## src/rtl/unsigned_restoring_divider58_37_pkg.sv

```systemverilog
// Shared widths, state encoding and counter sizing for the
// 58/37 restoring divider.
package unsigned_restoring_divider58_37_pkg;

  localparam int DIVIDEND_W = 58;
  localparam int DIVISOR_W  = 37;
  localparam int CNT_W      = $clog2(DIVIDEND_W);

  localparam logic [1:0] S_IDLE = 2'd0;
  localparam logic [1:0] S_BUSY = 2'd1;
  localparam logic [1:0] S_DONE = 2'd2;

endpackage

```

## src/rtl/unsigned_restoring_divider58_37_trial_subtractor38.sv

```systemverilog
// Ripple-borrow subtractor used for the per-cycle trial compare.
// no_borrow is high when a >= b.
module trial_subtractor38
  import unsigned_restoring_divider58_37_pkg::*;
#(
  parameter int W = DIVISOR_W + 1
) (
  input  logic [W-1:0] a,
  input  logic [W-1:0] b,
  output logic [W-1:0] diff,
  output logic         no_borrow
);

  logic [W:0] brw;

  always_comb begin
    brw     = '0;
    diff    = '0;
    for (int i = 0; i < W; i++) begin
      diff[i]  = a[i] ^ b[i] ^ brw[i];
      brw[i+1] = (~a[i] & b[i]) | (~(a[i] ^ b[i]) & brw[i]);
    end
    no_borrow = ~brw[W];
  end

endmodule

```

## src/rtl/unsigned_restoring_divider58_37.sv

```systemverilog
// Multi-cycle unsigned restoring divider, one quotient bit per
// cycle, valid/ready on both the operand and result sides.
module unsigned_restoring_divider58_37
  import unsigned_restoring_divider58_37_pkg::*;
(
  input  logic                  clk,
  input  logic                  rst,
  input  logic                  in_valid,
  output logic                  in_ready,
  input  logic [DIVIDEND_W-1:0] dividend,
  input  logic [DIVISOR_W-1:0]  divisor,
  output logic                  out_valid,
  input  logic                  out_ready,
  output logic [DIVIDEND_W-1:0] quotient,
  output logic [DIVISOR_W-1:0]  remainder,
  output logic                  div_by_zero
);

  logic [1:0]            state_q, state_d;
  logic [CNT_W-1:0]      cnt_q, cnt_d;
  logic [DIVIDEND_W-1:0] q_q, q_d;
  logic [DIVISOR_W:0]    r_q, r_d;
  logic [DIVISOR_W-1:0]  d_q, d_d;
  logic                  dbz_q, dbz_d;

  logic [DIVISOR_W:0]    trial;
  logic [DIVISOR_W:0]    diff;
  logic                  no_borrow;
  logic                  r_top_unused;

  assign trial = {r_q[DIVISOR_W-1:0], q_q[DIVIDEND_W-1]};

  trial_subtractor38 #(.W(DIVISOR_W + 1)) u_sub (
    .a         (trial),
    .b         ({1'b0, d_q}),
    .diff      (diff),
    .no_borrow (no_borrow)
  );

  always_comb begin
    state_d = state_q;
    cnt_d   = cnt_q;
    q_d     = q_q;
    r_d     = r_q;
    d_d     = d_q;
    dbz_d   = dbz_q;
    unique case (1'b1)
      state_q == S_IDLE: begin
        if (in_valid) begin
          d_d   = divisor;
          cnt_d = CNT_W'(DIVIDEND_W - 1);
          if (divisor == '0) begin
            q_d     = '1;
            r_d     = {1'b0, dividend[DIVISOR_W-1:0]};
            dbz_d   = 1'b1;
            state_d = S_DONE;
          end else begin
            q_d     = dividend;
            r_d     = '0;
            dbz_d   = 1'b0;
            state_d = S_BUSY;
          end
        end
      end
      state_q == S_BUSY: begin
        // Restore by simply keeping the shifted value when the trial borrows
        r_d   = no_borrow ? diff : trial;
        q_d   = {q_q[DIVIDEND_W-2:0], no_borrow};
        cnt_d = cnt_q - 1'b1;
        if (cnt_q == '0) state_d = S_DONE;
      end
      state_q == S_DONE: begin
        if (out_ready) state_d = S_IDLE;
      end
      default: state_d = S_IDLE;
    endcase
  end

  always_ff @(posedge clk) begin
    if (rst) begin
      state_q <= S_IDLE;
      cnt_q   <= '0;
      q_q     <= '0;
      r_q     <= '0;
      d_q     <= '0;
      dbz_q   <= 1'b0;
    end else begin
      state_q <= state_d;
      cnt_q   <= cnt_d;
      q_q     <= q_d;
      r_q     <= r_d;
      d_q     <= d_d;
      dbz_q   <= dbz_d;
    end
  end

  assign r_top_unused = r_q[DIVISOR_W];
  assign in_ready     = (state_q == S_IDLE);
  assign out_valid    = (state_q == S_DONE);
  assign quotient     = q_q;
  assign remainder    = r_q[DIVISOR_W-1:0];
  assign div_by_zero  = dbz_q;

endmodule

```

## config.mk

```make
export PLATFORM = ihp-sg13g2
export DESIGN_NAME = unsigned_restoring_divider58_37
export DESIGN_NICKNAME = d
export VERILOG_FILES = /design/src/rtl/unsigned_restoring_divider58_37_pkg.sv /design/src/rtl/unsigned_restoring_divider58_37_trial_subtractor38.sv /design/src/rtl/unsigned_restoring_divider58_37.sv
export SDC_FILE = /design/constraint.sdc
export NUM_CORES = 1
export LEC_CHECK = 0
export ABC_CLOCK_PERIOD_IN_PS = 5100
export CAP_MARGIN = 10
export CORE_ASPECT_RATIO = 1.2
export CORE_MARGIN = 25
export CORE_UTILIZATION = 69
export CTS_CLUSTER_SIZE = 7
export DETAILED_ROUTE_END_ITERATION = 10
export DONT_BUFFER_PORTS = 1
export GPL_TIMING_DRIVEN = 0
export PLACE_DENSITY_LB_ADDON = 0.3
export SLEW_MARGIN = 0
export SYNTH_ARGS = -nofsm -noshare
export SYNTH_HDL_FRONTEND = slang
export SYNTH_HIERARCHICAL = 1
export SYNTH_SLANG_ARGS = --single-unit
```

## constraint.sdc

```tcl
create_clock -name clk -period 5.1 [get_ports clk]
set_input_delay 0.255 -clock clk [delete_from_list [all_inputs] [get_ports clk]]
set_output_delay 0.255 -clock clk [all_outputs]
set_load 0.005 [all_outputs]
```

Yosys cells after proc, flatten, opt, wreduce, memory -nomap -nowiden
Cells that the tools add are included.
Widths: inputs -> output; s select.
- bits in registers: 141
- bits of input ports: 99
- output and inout bits: 98
- word-level logic and storage cells: 292
- add/subtract/negate cells: 1
- equality and inequality tests: 5
- multiplexer cells: 15
- bitwise logic cells: 258
- reduce and logical (&&, ||, !) cells: 7
- operators with widths (operator ; count):
    $mux 58 ; 2
    $pmux 58 s2 ; 1
    $mux 37 ; 3
    $not 1->1 ; 75
    $and 1x1->1 ; 74
    $pmux 37 s2 ; 1
    $xor 1x1->1 ; 73
    $logic_not 37->1 ; 1
    $or 1x1->1 ; 36
    $pmux 6 s2 ; 1
    $mux 2 ; 4
    $logic_not 6->1 ; 1
    $mux 6 ; 1
    $pmux 2 s3 ; 1
    $sub 6x1->6 const B ; 1
    $ne 2x1->1 const B ; 2
    $reduce_and 2->1 ; 2
    $reduce_and 3->1 ; 1
    $eq 2x1->1 const B ; 1
    $eq 2x2->1 const B ; 1
    $logic_not 2->1 ; 1
    $ne 2x2->1 const B ; 1
    $reduce_bool 2->1 ; 1
    $mux 1 ; 1

Longest topological paths before layout
Gate-level depths: netlist of run 1.
- word-level depth: 77
- mapped depth: 20
- mapped depth without buffers: 17

Hierarchy
The synthesis of run 1 kept the hierarchy.
- by module, submodules not included (module ; times used ; cells an instance ; area an instance (um^2) ; sequential area each (um^2)):
    unsigned_restoring_divider58_37 ; 1 ; 870 ; 13382.2 ; 6907.4
    trial_subtractor38 ; 1 ; 334 ; 3361.9 ; 0.0

Worst setup path before layout of run 1
OpenSTA, ideal clock, no wires.
- kind: register to register
- start: reg d_q[0]
- end: reg r_q[10]
- library setup time: 0.138 ns
- arrival time: 2.516 ns
- required time: 4.962 ns
- path slack: 2.446 ns
- stages on the path, launching flop included: 20
- buffers on the path: 3
- period minus slack after synthesis: 2.654 ns
- cells stage by stage: dfrbpq_1 > nor2b_2 > a221oi_1 > o21ai_1 > nand3_1 > nor4_2 > nor3_2 > o21ai_1 > o21ai_1 > nand4_1 > and4_1 > buf_8 > a21oi_2 > nor4_2 > nor3_1 > buf_1 > buf_1 > o21ai_1 > a21oi_1 > a221oi_1
- longest elaborated chain between the ends: 76
- elaborated cells between the ends (all ways): 77
- classes of those cells: mux (2); bitwise (75)
- RTL lines (element ; RTL line ; RTL):
    start: declaration ; unsigned_restoring_divider58_37.sv:23 ; logic [DIVISOR_W-1:0] d_q, d_d;
    start signal: assignment ; unsigned_restoring_divider58_37.sv:85 ; d_q <= '0;
    start signal: assignment ; unsigned_restoring_divider58_37.sv:92 ; d_q <= d_d;
    $and 1x1->1 * (2 in series) ; unsigned_restoring_divider58_37_trial_subtractor38.sv:21 ; brw[i+1] = (~a[i] & b[i]) | (~(a[i] ^ b[i]) & brw[i]);
    $or 1x1->1 * ; unsigned_restoring_divider58_37_trial_subtractor38.sv:21 ;
    $and 1x1->1 * ; unsigned_restoring_divider58_37_trial_subtractor38.sv:21 ;
    $or 1x1->1 * ; unsigned_restoring_divider58_37_trial_subtractor38.sv:21 ;
    $and 1x1->1 * ; unsigned_restoring_divider58_37_trial_subtractor38.sv:21 ;
    $or 1x1->1 * ; unsigned_restoring_divider58_37_trial_subtractor38.sv:21 ;
    $and 1x1->1 * ; unsigned_restoring_divider58_37_trial_subtractor38.sv:21 ;
    $or 1x1->1 * ; unsigned_restoring_divider58_37_trial_subtractor38.sv:21 ;
    [... 59 more ...] ; -- ;
    $or 1x1->1 ; unsigned_restoring_divider58_37_trial_subtractor38.sv:21 ;
    $and 1x1->1 ; unsigned_restoring_divider58_37_trial_subtractor38.sv:21 ;
    $or 1x1->1 ; unsigned_restoring_divider58_37_trial_subtractor38.sv:21 ;
    $and 1x1->1 ; unsigned_restoring_divider58_37_trial_subtractor38.sv:21 ;
    $or 1x1->1 ; unsigned_restoring_divider58_37_trial_subtractor38.sv:21 ;
    $and 1x1->1 ; unsigned_restoring_divider58_37_trial_subtractor38.sv:21 ;
    $mux 37 * ; unsigned_restoring_divider58_37.sv:67 ; r_d = no_borrow ? diff : trial;
    $pmux 37 s2 * ; unsigned_restoring_divider58_37.sv:47 ; unique case (1'b1)
    end signal: assignment ; unsigned_restoring_divider58_37.sv:91 ; r_q <= r_d;
    end: declaration ; unsigned_restoring_divider58_37.sv:22 ; logic [DIVISOR_W:0] r_q, r_d;
Every way passes the cells marked *; elsewhere a longest branch is shown, timed or not.
A chain may end at the register's enable or synchronous reset.

Final worst setup path of run 1
- start: reg q_q[57], in the netlist quotient[57]
- end: reg r_q[32]
- longest elaborated chain between the ends: 77
- elaborated cells between the ends (all ways): 78
- classes of those cells: mux (2); bitwise (76)
- RTL lines (element ; RTL line ; RTL):
    start: declaration ; unsigned_restoring_divider58_37.sv:21 ; logic [DIVIDEND_W-1:0] q_q, q_d;
    start signal: assignment ; unsigned_restoring_divider58_37.sv:90 ; q_q <= q_d;
    $not 1->1 * ; unsigned_restoring_divider58_37_trial_subtractor38.sv:21 ;
    $and 1x1->1 * (2 in series) ; unsigned_restoring_divider58_37_trial_subtractor38.sv:21 ;
    $or 1x1->1 * ; unsigned_restoring_divider58_37_trial_subtractor38.sv:21 ;
    $and 1x1->1 * ; unsigned_restoring_divider58_37_trial_subtractor38.sv:21 ;
    $or 1x1->1 * ; unsigned_restoring_divider58_37_trial_subtractor38.sv:21 ;
    $and 1x1->1 * ; unsigned_restoring_divider58_37_trial_subtractor38.sv:21 ;
    $or 1x1->1 * ; unsigned_restoring_divider58_37_trial_subtractor38.sv:21 ;
    $and 1x1->1 * ; unsigned_restoring_divider58_37_trial_subtractor38.sv:21 ;
    [... 60 more ...] ; -- ;
    $or 1x1->1 ; unsigned_restoring_divider58_37_trial_subtractor38.sv:21 ;
    $and 1x1->1 ; unsigned_restoring_divider58_37_trial_subtractor38.sv:21 ;
    $or 1x1->1 ; unsigned_restoring_divider58_37_trial_subtractor38.sv:21 ;
    $and 1x1->1 ; unsigned_restoring_divider58_37_trial_subtractor38.sv:21 ;
    $or 1x1->1 ; unsigned_restoring_divider58_37_trial_subtractor38.sv:21 ;
    $and 1x1->1 ; unsigned_restoring_divider58_37_trial_subtractor38.sv:21 ;
    $mux 37 * ; unsigned_restoring_divider58_37.sv:67 ;
    $pmux 37 s2 * ; unsigned_restoring_divider58_37.sv:47 ;
Marked as above.

==> results.tsv, run 1 <==
metric	value	unit
status	finished, violations left	
violations	fanout limit	
hold_violations	0	
fin_crit	3.84	ns
cp_data_arrival_time	4.06	ns
crit_required	5.32	ns
drc	0	
ant_nets	0	
r2r_slack	1.26	ns
core_region_area	0.0234	mm²
rows	44	
crit_slowest_cell	nor4_2	
utilization	0.868	
num_vias	10500	
r2r_start	quotient[57]	
whs_endpoint	r_q[36]	
whs	0.0221	ns
drive_above_1_share	0.0551	
maxSlewHeadroom	0.854	
cp-end-kind	flop	
ir_worst_vdd	3.25	mV
cts_resized	0	
cts.path.max_buffers	3	
tap_cells	0	
antenna_found_initial	0	
die-area	0.0421	mm²
dp_slack	1.47	ns
skew	0.0151	ns
netlist_area	0.0166	mm²
p_per_area	207	mW/mm²
top_layer_used	Metal5	
dieWidth	192	µm
setup_tns	0	ns
globalRoute.totalOverflow	0	
grt_pass1_wl	73600	µm
setup_viol	0	
cts_tree	done	
insertion_delay	0.37	ns
totalPowerFinal	4.20	mW
min_path_cells	2	
fillers	790	
cts_root_buf	buf_8	
hp-start	dividend[36]	
cp-start-kind	flop	
io_buffer_count	0	
slowest_delay	0.34	ns
worstHoldPathType	in2reg	
dr.pass1.iters	5	
drv_cap	0	
vias_per_cell	6.95	
route.metal4.wl	7300	µm
period_share	0.753	
rsz0062_at_grt	false	
io_pins	197	
wl_metal3	19600	µm
grt_max_degree	17	
cts_buffers	49	
r2r_cells	21	
worst_slack	1.26	ns
floorplan.initialDensity	0.709	
tightest_slew	0.367	ns
drv_fanout	1	
drt-total-wl	49800	µm
cp_max_fo	8	
cts-hold-fix-buffers	32	
nets	1594	
h-tree-depth	5	
area.growth.synth_to_final	22.4	%
r2r_end	r_q[32]	
fmax	260	MHz
maxSlewViolCount	0	
wirelength_metal2	22700	µm
dieHeight	220	µm
dr.first_iter.drc_count	1098	
cts_sinks	141	
p_leak	349	nW
routabilityCongestion	0.563	
dp_hpwl	35500	µm
worstPathCellList	nor2b_2, a221oi_1, o21ai_1, nand3_1, nor4_2, nor3_2, o21ai_1, o21ai_1, nand4_1, and4_1, buf_8, a21oi_2, nor4_2, nor3_1, buf_1, buf_1, buf_1, buf_1, o21ai_1, a21oi_1, a221oi_1	
avgSynthCellArea	13.9	µm²
postCtsSetupBuffers	0	
path_clk_slew	0.03	ns
grt_pass1_vias	9673	
syn_inst	1191	
grt_usage	0.156	
routedWlPerCell	33.1	µm
synth_warnings	4	
antenna_cells	0	
critical_path_class	reg2reg	
-- per-layer routing --
layer   vias to the layer above  global-route usage
Metal1                     4695                   -
Metal2                     4846               0.392
Metal3                      910               0.214
Metal4                       22              0.0421
Metal5                        -                   0
-- layout by cell type (no fill, tap or decap), drive strengths merged, types with 3 or more instances in the layout --
master and count:
o21ai 74, nor3 33, a21oi 176, and2 5
a21o 5, buf 210, xnor2 42, tielo 3
nor2b 88, nand2b 33, nand4 6, dfrbpq 141
nand3 10, or2 5, a22oi 25, inv 113
dlygate4sd3 34, tiehi 141, nor4 14, nor2 67
xor2 17, a221oi 82, nand2 176
-- state kept, by name, indices dropped and copies added (netlist names) --
name         count
quotient        58
d_q             37
r_q             37
cnt_q            6
state_q          2
div_by_zero      1
-- layout make-up --
class	instances	area [µm²]	area share
Tie cell	144	1050	0.0515
Inverter	100	550	0.0271
Multi-Input combinational cell	864	8370	0.412
Sequential cell	141	6910	0.340
Buffer	84	746	0.0367
Clock buffer	49	1500	0.0741
Clock inverter	13	70.8	0.00348
Timing Repair Buffer	111	1110	0.0549
-- worst max-delay path by stage --
stage	startpoint	to	slack, ns	cells after the start
after detailed placement	quotient[57]	r_q[30]	1.47	21
after global routing	quotient[57]	r_q[32]	1.01	21
after global placement	r_q[17]	r_q[26]	1.78	20
final	quotient[57]	r_q[32]	1.26	21
after floorplan	d_q[0]	r_q[10]	2.48	19
after CTS	quotient[57]	r_q[32]	1.34	21
-- power by group --
| part | switching, mW | internal [mW] |
|---|---|---|
| Combinational | 0.634 | 0.386 |
| Clock | 0.441 | 0.937 |
| Sequential | 0.125 | 1.68 |
-- critical path: cells and delay by family (launching register included) --
kind | cells | cell delay, ns
compound gates | 8 | 1.36
simple gates | 8 | 1.30
buf+inv | 5 | 0.79
flops | 1 | 0.24
-- per-stage QoR --
| stage | std cells | area [µm²] |
|---|---|---|
| 6_report | 1506 | 20300 |
| 5_1_grt | 1506 | 20300 |
| 4_1_cts | 1502 | 20300 |
| 3_5_place_dp | 1408 | 18200 |
| 3_3_place_gp | 1333 | 17600 |
| 2_1_floorplan | 1333 | 17600 |
Note: power is estimated with default switching activity, not from simulation.
==> run 2: changes to the inputs <==
Settings changed: ABC_CLOCK_PERIOD_IN_PS 5100 to 4000, CORE_UTILIZATION 69 to 64.
Clock period 5.1 ns to 4 ns, I/O delays scaled along.
==> results.tsv, run 2 (synthesis gave the netlist of run 1 again) <==
metric	value	unit	change
status	finished, violations left		unchanged
violations	fanout limit		unchanged
cp-start-kind	flop		unchanged
crit_slowest_cell	a221oi_1		was nor4_2
r2r_slack	0.31	ns	was 1.26 ns
hp-start	dividend[1]		was dividend[36]
vias_per_cell	6.56		was 6.95
grt_max_degree	17		unchanged
p_per_area	260	mW/mm²	was 207 mW/mm²
whs_endpoint	r_q[1]		was r_q[36]
dr.pass1.iters	5		unchanged
path_buf_inv	7		was 5
fillers	1068		was 790
die-area	0.0446	mm²	was 0.0421 mm²
r2r_cells	24		was 21
utilization	0.803		was 0.868
skew	0.00752	ns	was 0.0151 ns
cts.path.max_buffers	3		unchanged
tap_cells	0		unchanged
ir_worst_vdd	4.69	mV	was 3.25 mV
dp_cells	1409		was 1,408
drive_above_1_share	0.0567		was 0.0551
largest_register_ff_count	58		unchanged
area.growth.synth_to_final	23.2	%	was 22.4%
drc	0		unchanged
routabilityCongestion	0.576		was 0.563
routedWlPerCell	30.6	µm	was 33.1 µm
antenna_found_initial	0		unchanged
crit_required	4.23	ns	was 5.32 ns
tightest_slew	0.391	ns	was 0.367 ns
hold_violations	0		unchanged
totalPowerFinal	5.31	mW	was 4.20 mW
dp_hpwl	35900	µm	was 35,500 µm
cp-end-kind	flop		unchanged
worstPathCellList	nand2b_1, a221oi_1, nor3_2, o21ai_1, buf_2, nor4_2, buf_2, nor3_2, o21ai_1, o21ai_1, nand4_1, and4_1, buf_8, a21oi_2, nor3_1, nor3_1, buf_1, buf_2, buf_1, buf_1, nand2_1, o21ai_1, a21oi_1, a221oi_1		was nor2b_2, a221oi_1, o21ai_1, nand3_1, nor4_2, nor3_2, o21ai_1, o21ai_1, nand4_1, and4_1, buf_8, a21oi_2, nor4_2, nor3_1, buf_1, buf_1, buf_1, buf_1, o21ai_1, a21oi_1, a221oi_1
insertion_delay	0.38	ns	was 0.37 ns
r2r_start	r_q[0]		was quotient[57]
dr.first_iter.drc_count	1010		was 1,098
cts_tree	done		unchanged
rsz0062_at_grt	false		unchanged
antenna_cells	0		unchanged
r2r_end	r_q[26]		was r_q[32]
floorplan.initialDensity	0.652		was 0.709
crit_family	compound AO/OA/AOI/OAI gates		unchanged
setup_viol	0		unchanged
final_cell_mix	nand2_1, a21oi_1, buf_1		was nand2_1, a21oi_1, dfrbpq_1, tiehi, buf_1
p_leak	446	nW	was 349 nW
layout.cells.non_filler	1517		was 1,506
period_share	0.923		was 0.753
dp_slack	0.376	ns	was 1.47 ns
grt_usage	0.138		was 0.156
cts_root_buf	buf_8		unchanged
drv_fanout	1		unchanged
io_buffer_count	0		unchanged
drt-total-wl	46500	µm	was 49,800 µm
cts_buffers	49		unchanged
maxSlewHeadroom	0.844		was 0.854
wl_metal3	19100	µm	was 19,600 µm
wirelength_metal2	22800	µm	was 22,700 µm
worst_slack	0.309	ns	was 1.26 ns
nets	1605		was 1,594
fmax	271	MHz	was 260 MHz
globalRoute.totalOverflow	0		unchanged
cp_data_arrival_time	3.92	ns	was 4.06 ns
grt_pass1_wl	69500	µm	was 73,600 µm
worstHoldPathType	in2reg		unchanged
cp_max_fo	8		unchanged
slowest_delay	0.31	ns	was 0.34 ns
rows	46		was 44
path_clk_slew	0.03	ns	about the same
cts_sinks	141		unchanged
core_region_area	0.0255	mm²	was 0.0234 mm²
critical_path_class	reg2reg		unchanged
dieHeight	226	µm	was 220 µm
grt_pass1_vias	9513		was 9,673
ant_nets	0		unchanged
min_path_cells	3		was 2
drv_cap	0		unchanged
path_common_cell	o21ai_1		
num_vias	9952		was 10.5k
h-tree-depth	5		unchanged
route.metal4.wl	4590	µm	was 7300 µm
fin_crit	3.69	ns	was 3.84 ns
dieWidth	197	µm	was 192 µm
maxSlewViolCount	0		unchanged
io_pins	197		unchanged
setup_tns	0	ns	unchanged
## run 2: cell types whose count changed in the layout (fill, tap and decap cells not counted), sizes merged
cell | before | now
dlygate4sd3 | 34 | 39
buf | 210 | 216
## run 2: final cells by class
cell class | instances | area (µm²) | area share
Tie cell | 144 | 1050 | 0.0511
Clock buffer | 49 | 1500 | 0.0736
Multi-Input combinational cell | 864 | 8370 | 0.410
Clock inverter | 13 | 70.8 | 0.00346
Buffer | 84 | 746 | 0.0365
Inverter | 100 | 550 | 0.0269
Timing Repair Buffer | 122 | 1240 | 0.0609
Sequential cell | 141 | 6910 | 0.338
## run 2: routing by layer
metal / global-route usage / vias to the layer above / share of wire
Metal1: - / 4719 / -
Metal2: 0.357 / 4601 / 0.49
Metal3: 0.200 / 630 / 0.41
Metal4: 0.0137 / 2 / 0.099
Metal5: 0 / - / 0.00013
## run 2: repair_timing
action | 4_1_cts | 5_1_grt
setup buffers | 0 | 6
endpoints found under the hold margin | 40 | 0
endpoints found under the setup margin | 0 | 28
resized for setup | 0 | 1
hold buffers | 39 | 0
## run 2: power by group
group / switching [mW] / total [mW] / internal [mW]
Clock: 0.537 / 1.73 / 1.20
Sequential: 0.156 / 2.30 / 2.14
Combinational: 0.780 / 1.28 / 0.499
## run 2: worst max-delay path by stage
stage	startpoint	endpoint	slack [ns]	cells after the start
6_report	r_q[0]	r_q[26]	0.31	24
5_1_grt	quotient[57]	r_q[27]	0.02	24
4_1_cts	r_q[0]	r_q[27]	0.24	22
3_5_place_dp	r_q[0]	r_q[27]	0.38	22
3_3_place_gp	quotient[57]	r_q[27]	0.65	19
2_1_floorplan	d_q[0]	r_q[10]	1.38	19
## run 2: worst min-delay path: cells and delay by family
kind / cells / cell delay, ns
simple gates: 2 / 0.11
compound gates: 1 / 0.06
## run 2: through the flow
| stage | instance area (µm²) | hold WS (ns) |
|---|---|---|
| 6_report | 20400 | 0.0341 |
| 5_1_grt | 20400 | 0.00965 |
| 4_1_cts | 20400 | 0.0111 |
| 3_5_place_dp | 18200 | 0.312 |
| 3_3_place_gp | 17600 | 0.300 |
| 2_1_floorplan | 17600 | 0.278 |
==> run 3: changes to the inputs <==
Settings changed: GPL_ROUTABILITY_DRIVEN from default to 0, PLACE_DENSITY from default to 0.84, PLACE_DENSITY_LB_ADDON 0.3 to default.
==> results.tsv, run 3 (synthesis gave the netlist of run 1 again) <==
metric	value	unit	change
grt_usage	0.136		was 0.138
cts_root_buf	buf_8		unchanged
drv_fanout	1		unchanged
grt_pass1_wl	68800	µm	was 69,500 µm
setup.worst_path.start	r_q[0]		unchanged
dieHeight	226	µm	unchanged
h-tree-depth	5		unchanged
drive_above_1_share	0.0549		was 0.0567
p_leak	451	nW	was 446 nW
r2r_start	r_q[0]		unchanged
cp_max_fo	8		unchanged
cts_tree	done		unchanged
top_usage_layer	Metal2		unchanged
worstHoldPathType	in2reg		unchanged
final_cell_mix	nand2_1, a21oi_1, dfrbpq_1, tiehi, buf_1		was nand2_1, a21oi_1, buf_1
nets	1599		was 1,605
totalPowerFinal	5.29	mW	was 5.31 mW
dp_hpwl	35700	µm	was 35,900 µm
grt_pass1_vias	9362		was 9,513
hold_violations	0		unchanged
utilization	0.801		was 0.803
dr.pass1.iters	5		unchanged
antenna_found_initial	0		unchanged
cts-hold-fix-buffers	39		unchanged
ir_worst_vdd	11.7	mV	was 4.69 mV
tap_cells	0		unchanged
grt_max_degree	17		unchanged
tightest_slew	0.407	ns	was 0.391 ns
r2r_cells	22		was 24
grt.metal2_usage	0.351		was 0.357
cts_buffers	49		unchanged
cp-end-kind	flop		unchanged
cts.path.max_buffers	3		unchanged
maxSlewViolCount	0		unchanged
die-area	0.0446	mm²	unchanged
drc	0		unchanged
rows	46		unchanged
skew	0.00756	ns	was 0.00752 ns
r2r_end	r_q[27]		was r_q[26]
violations	fanout limit		unchanged
dr.first_iter.drc_count	1028		was 1,010
core_region_area	0.0255	mm²	unchanged
grt_use_metal3	0.198		was 0.200
maxSlewHeadroom	0.838		was 0.844
insertion_delay	0.38	ns	about the same
cts_resized	0		unchanged
worst_slack	0.384	ns	was 0.309 ns
path_clk_slew	0.03	ns	about the same
area.growth.synth_to_final	22.9	%	was 23.2%
fmax	277	MHz	was 271 MHz
antenna_cells	0		unchanged
status	finished, violations left		unchanged
globalRoute.totalOverflow	0		unchanged
ant_nets	0		unchanged
r2r_slack	0.38	ns	was 0.31 ns
crit_end	r_q[27]		was r_q[26]
vias_per_cell	6.45		was 6.56
io_pins	197		unchanged
rsz0062_at_grt	false		unchanged
period_share	0.904		was 0.923
dieWidth	197	µm	unchanged
drt-total-wl	45500	µm	was 46,500 µm
cp_data_arrival_time	3.84	ns	was 3.92 ns
io_buffer_count	0		unchanged
drv_cap	0		unchanged
postCtsSetupBuffers	0		unchanged
cp-start-kind	flop		unchanged
routedWlPerCell	30.1	µm	was 30.6 µm
fin_crit	3.62	ns	was 3.69 ns
setup_tns	0	ns	unchanged
floorplan.initialDensity	0.652		unchanged
dp_slack	0.464	ns	was 0.376 ns
setup_viol	0		unchanged
crit_required	4.23	ns	about the same
critical_path_class	reg2reg		unchanged
num_vias	9741		was 9,952
cts_sinks	141		unchanged
p_per_area	259	mW/mm²	was 260 mW/mm²
largest_register_ff_count	58		unchanged
grtUsagemetal4	0.0138		was 0.0137
[run 3: changes by cell type in the layout (fill, tap and decap cells not counted), sizes merged]
cell  before  now
buf      216  210
[run 3: how the worst min path moves through the flow]
stage / startpoint / endpoint / cells after the start
5_1_grt: dividend[1] / r_q[1] / 3
2_1_floorplan: d_q[29] / d_q[29] / 2
3_3_place_gp: d_q[29] / d_q[29] / 2
3_5_place_dp: d_q[29] / d_q[29] / 2
4_1_cts: dividend[23] / r_q[23] / 3
6_report: dividend[23] / r_q[23] / 3
[run 3: final cells by class]
class | instances | area, µm²
multi-input cells | 864 | 8370
flip-flops and latches | 141 | 6910
fillers | 1072 | 5060
clock buffers | 49 | 1500
repair buffers | 116 | 1200
tie cells | 144 | 1050
plain buffers | 84 | 746
inverters | 100 | 550
clock inverters | 13 | 70.8
[run 3: where the power goes]
part,switching (mW),internal (mW),total (mW)
Sequential,0.156,2.14,2.30
Combinational,0.766,0.494,1.26
Clock,0.535,1.19,1.73
[run 3: through the flow]
stage | std cells | cell area (µm²) | hold slack [ns]
global placement | 1333 | 17600 | 0.292
CTS | 1510 | 20400 | 0.00813
global route | 1511 | 20400 | 0.0102
finish | 1511 | 20400 | 0.0286
floorplan | 1333 | 17600 | 0.278
detailed placement | 1409 | 18200 | 0.298
[run 3: routing by layer]
metal,routed length [µm],up-vias
Metal2,22200,4500
Metal4,4200,6
Metal5,48,-
Metal1,-,4696
Metal3,19000,539
[run 3: worst max-delay path, stage by stage (launching register included)]
cell and delay, ns:
dfrbpq_1 0.25, nand2b_1 0.10, a221oi_1 0.30, nor3_2 0.11, o21ai_1 0.20, nor4_2 0.14, nor3_2 0.15, o21ai_1 0.20
o21ai_1 0.16, nand4_1 0.16, and4_1 0.15, buf_8 0.08, a21oi_2 0.10, nor3_1 0.07, nor3_1 0.15, buf_1 0.14
buf_1 0.23, buf_1 0.16, buf_1 0.20, nand2_1 0.08, o21ai_1 0.06, a21oi_1 0.12, a221oi_1 0.15
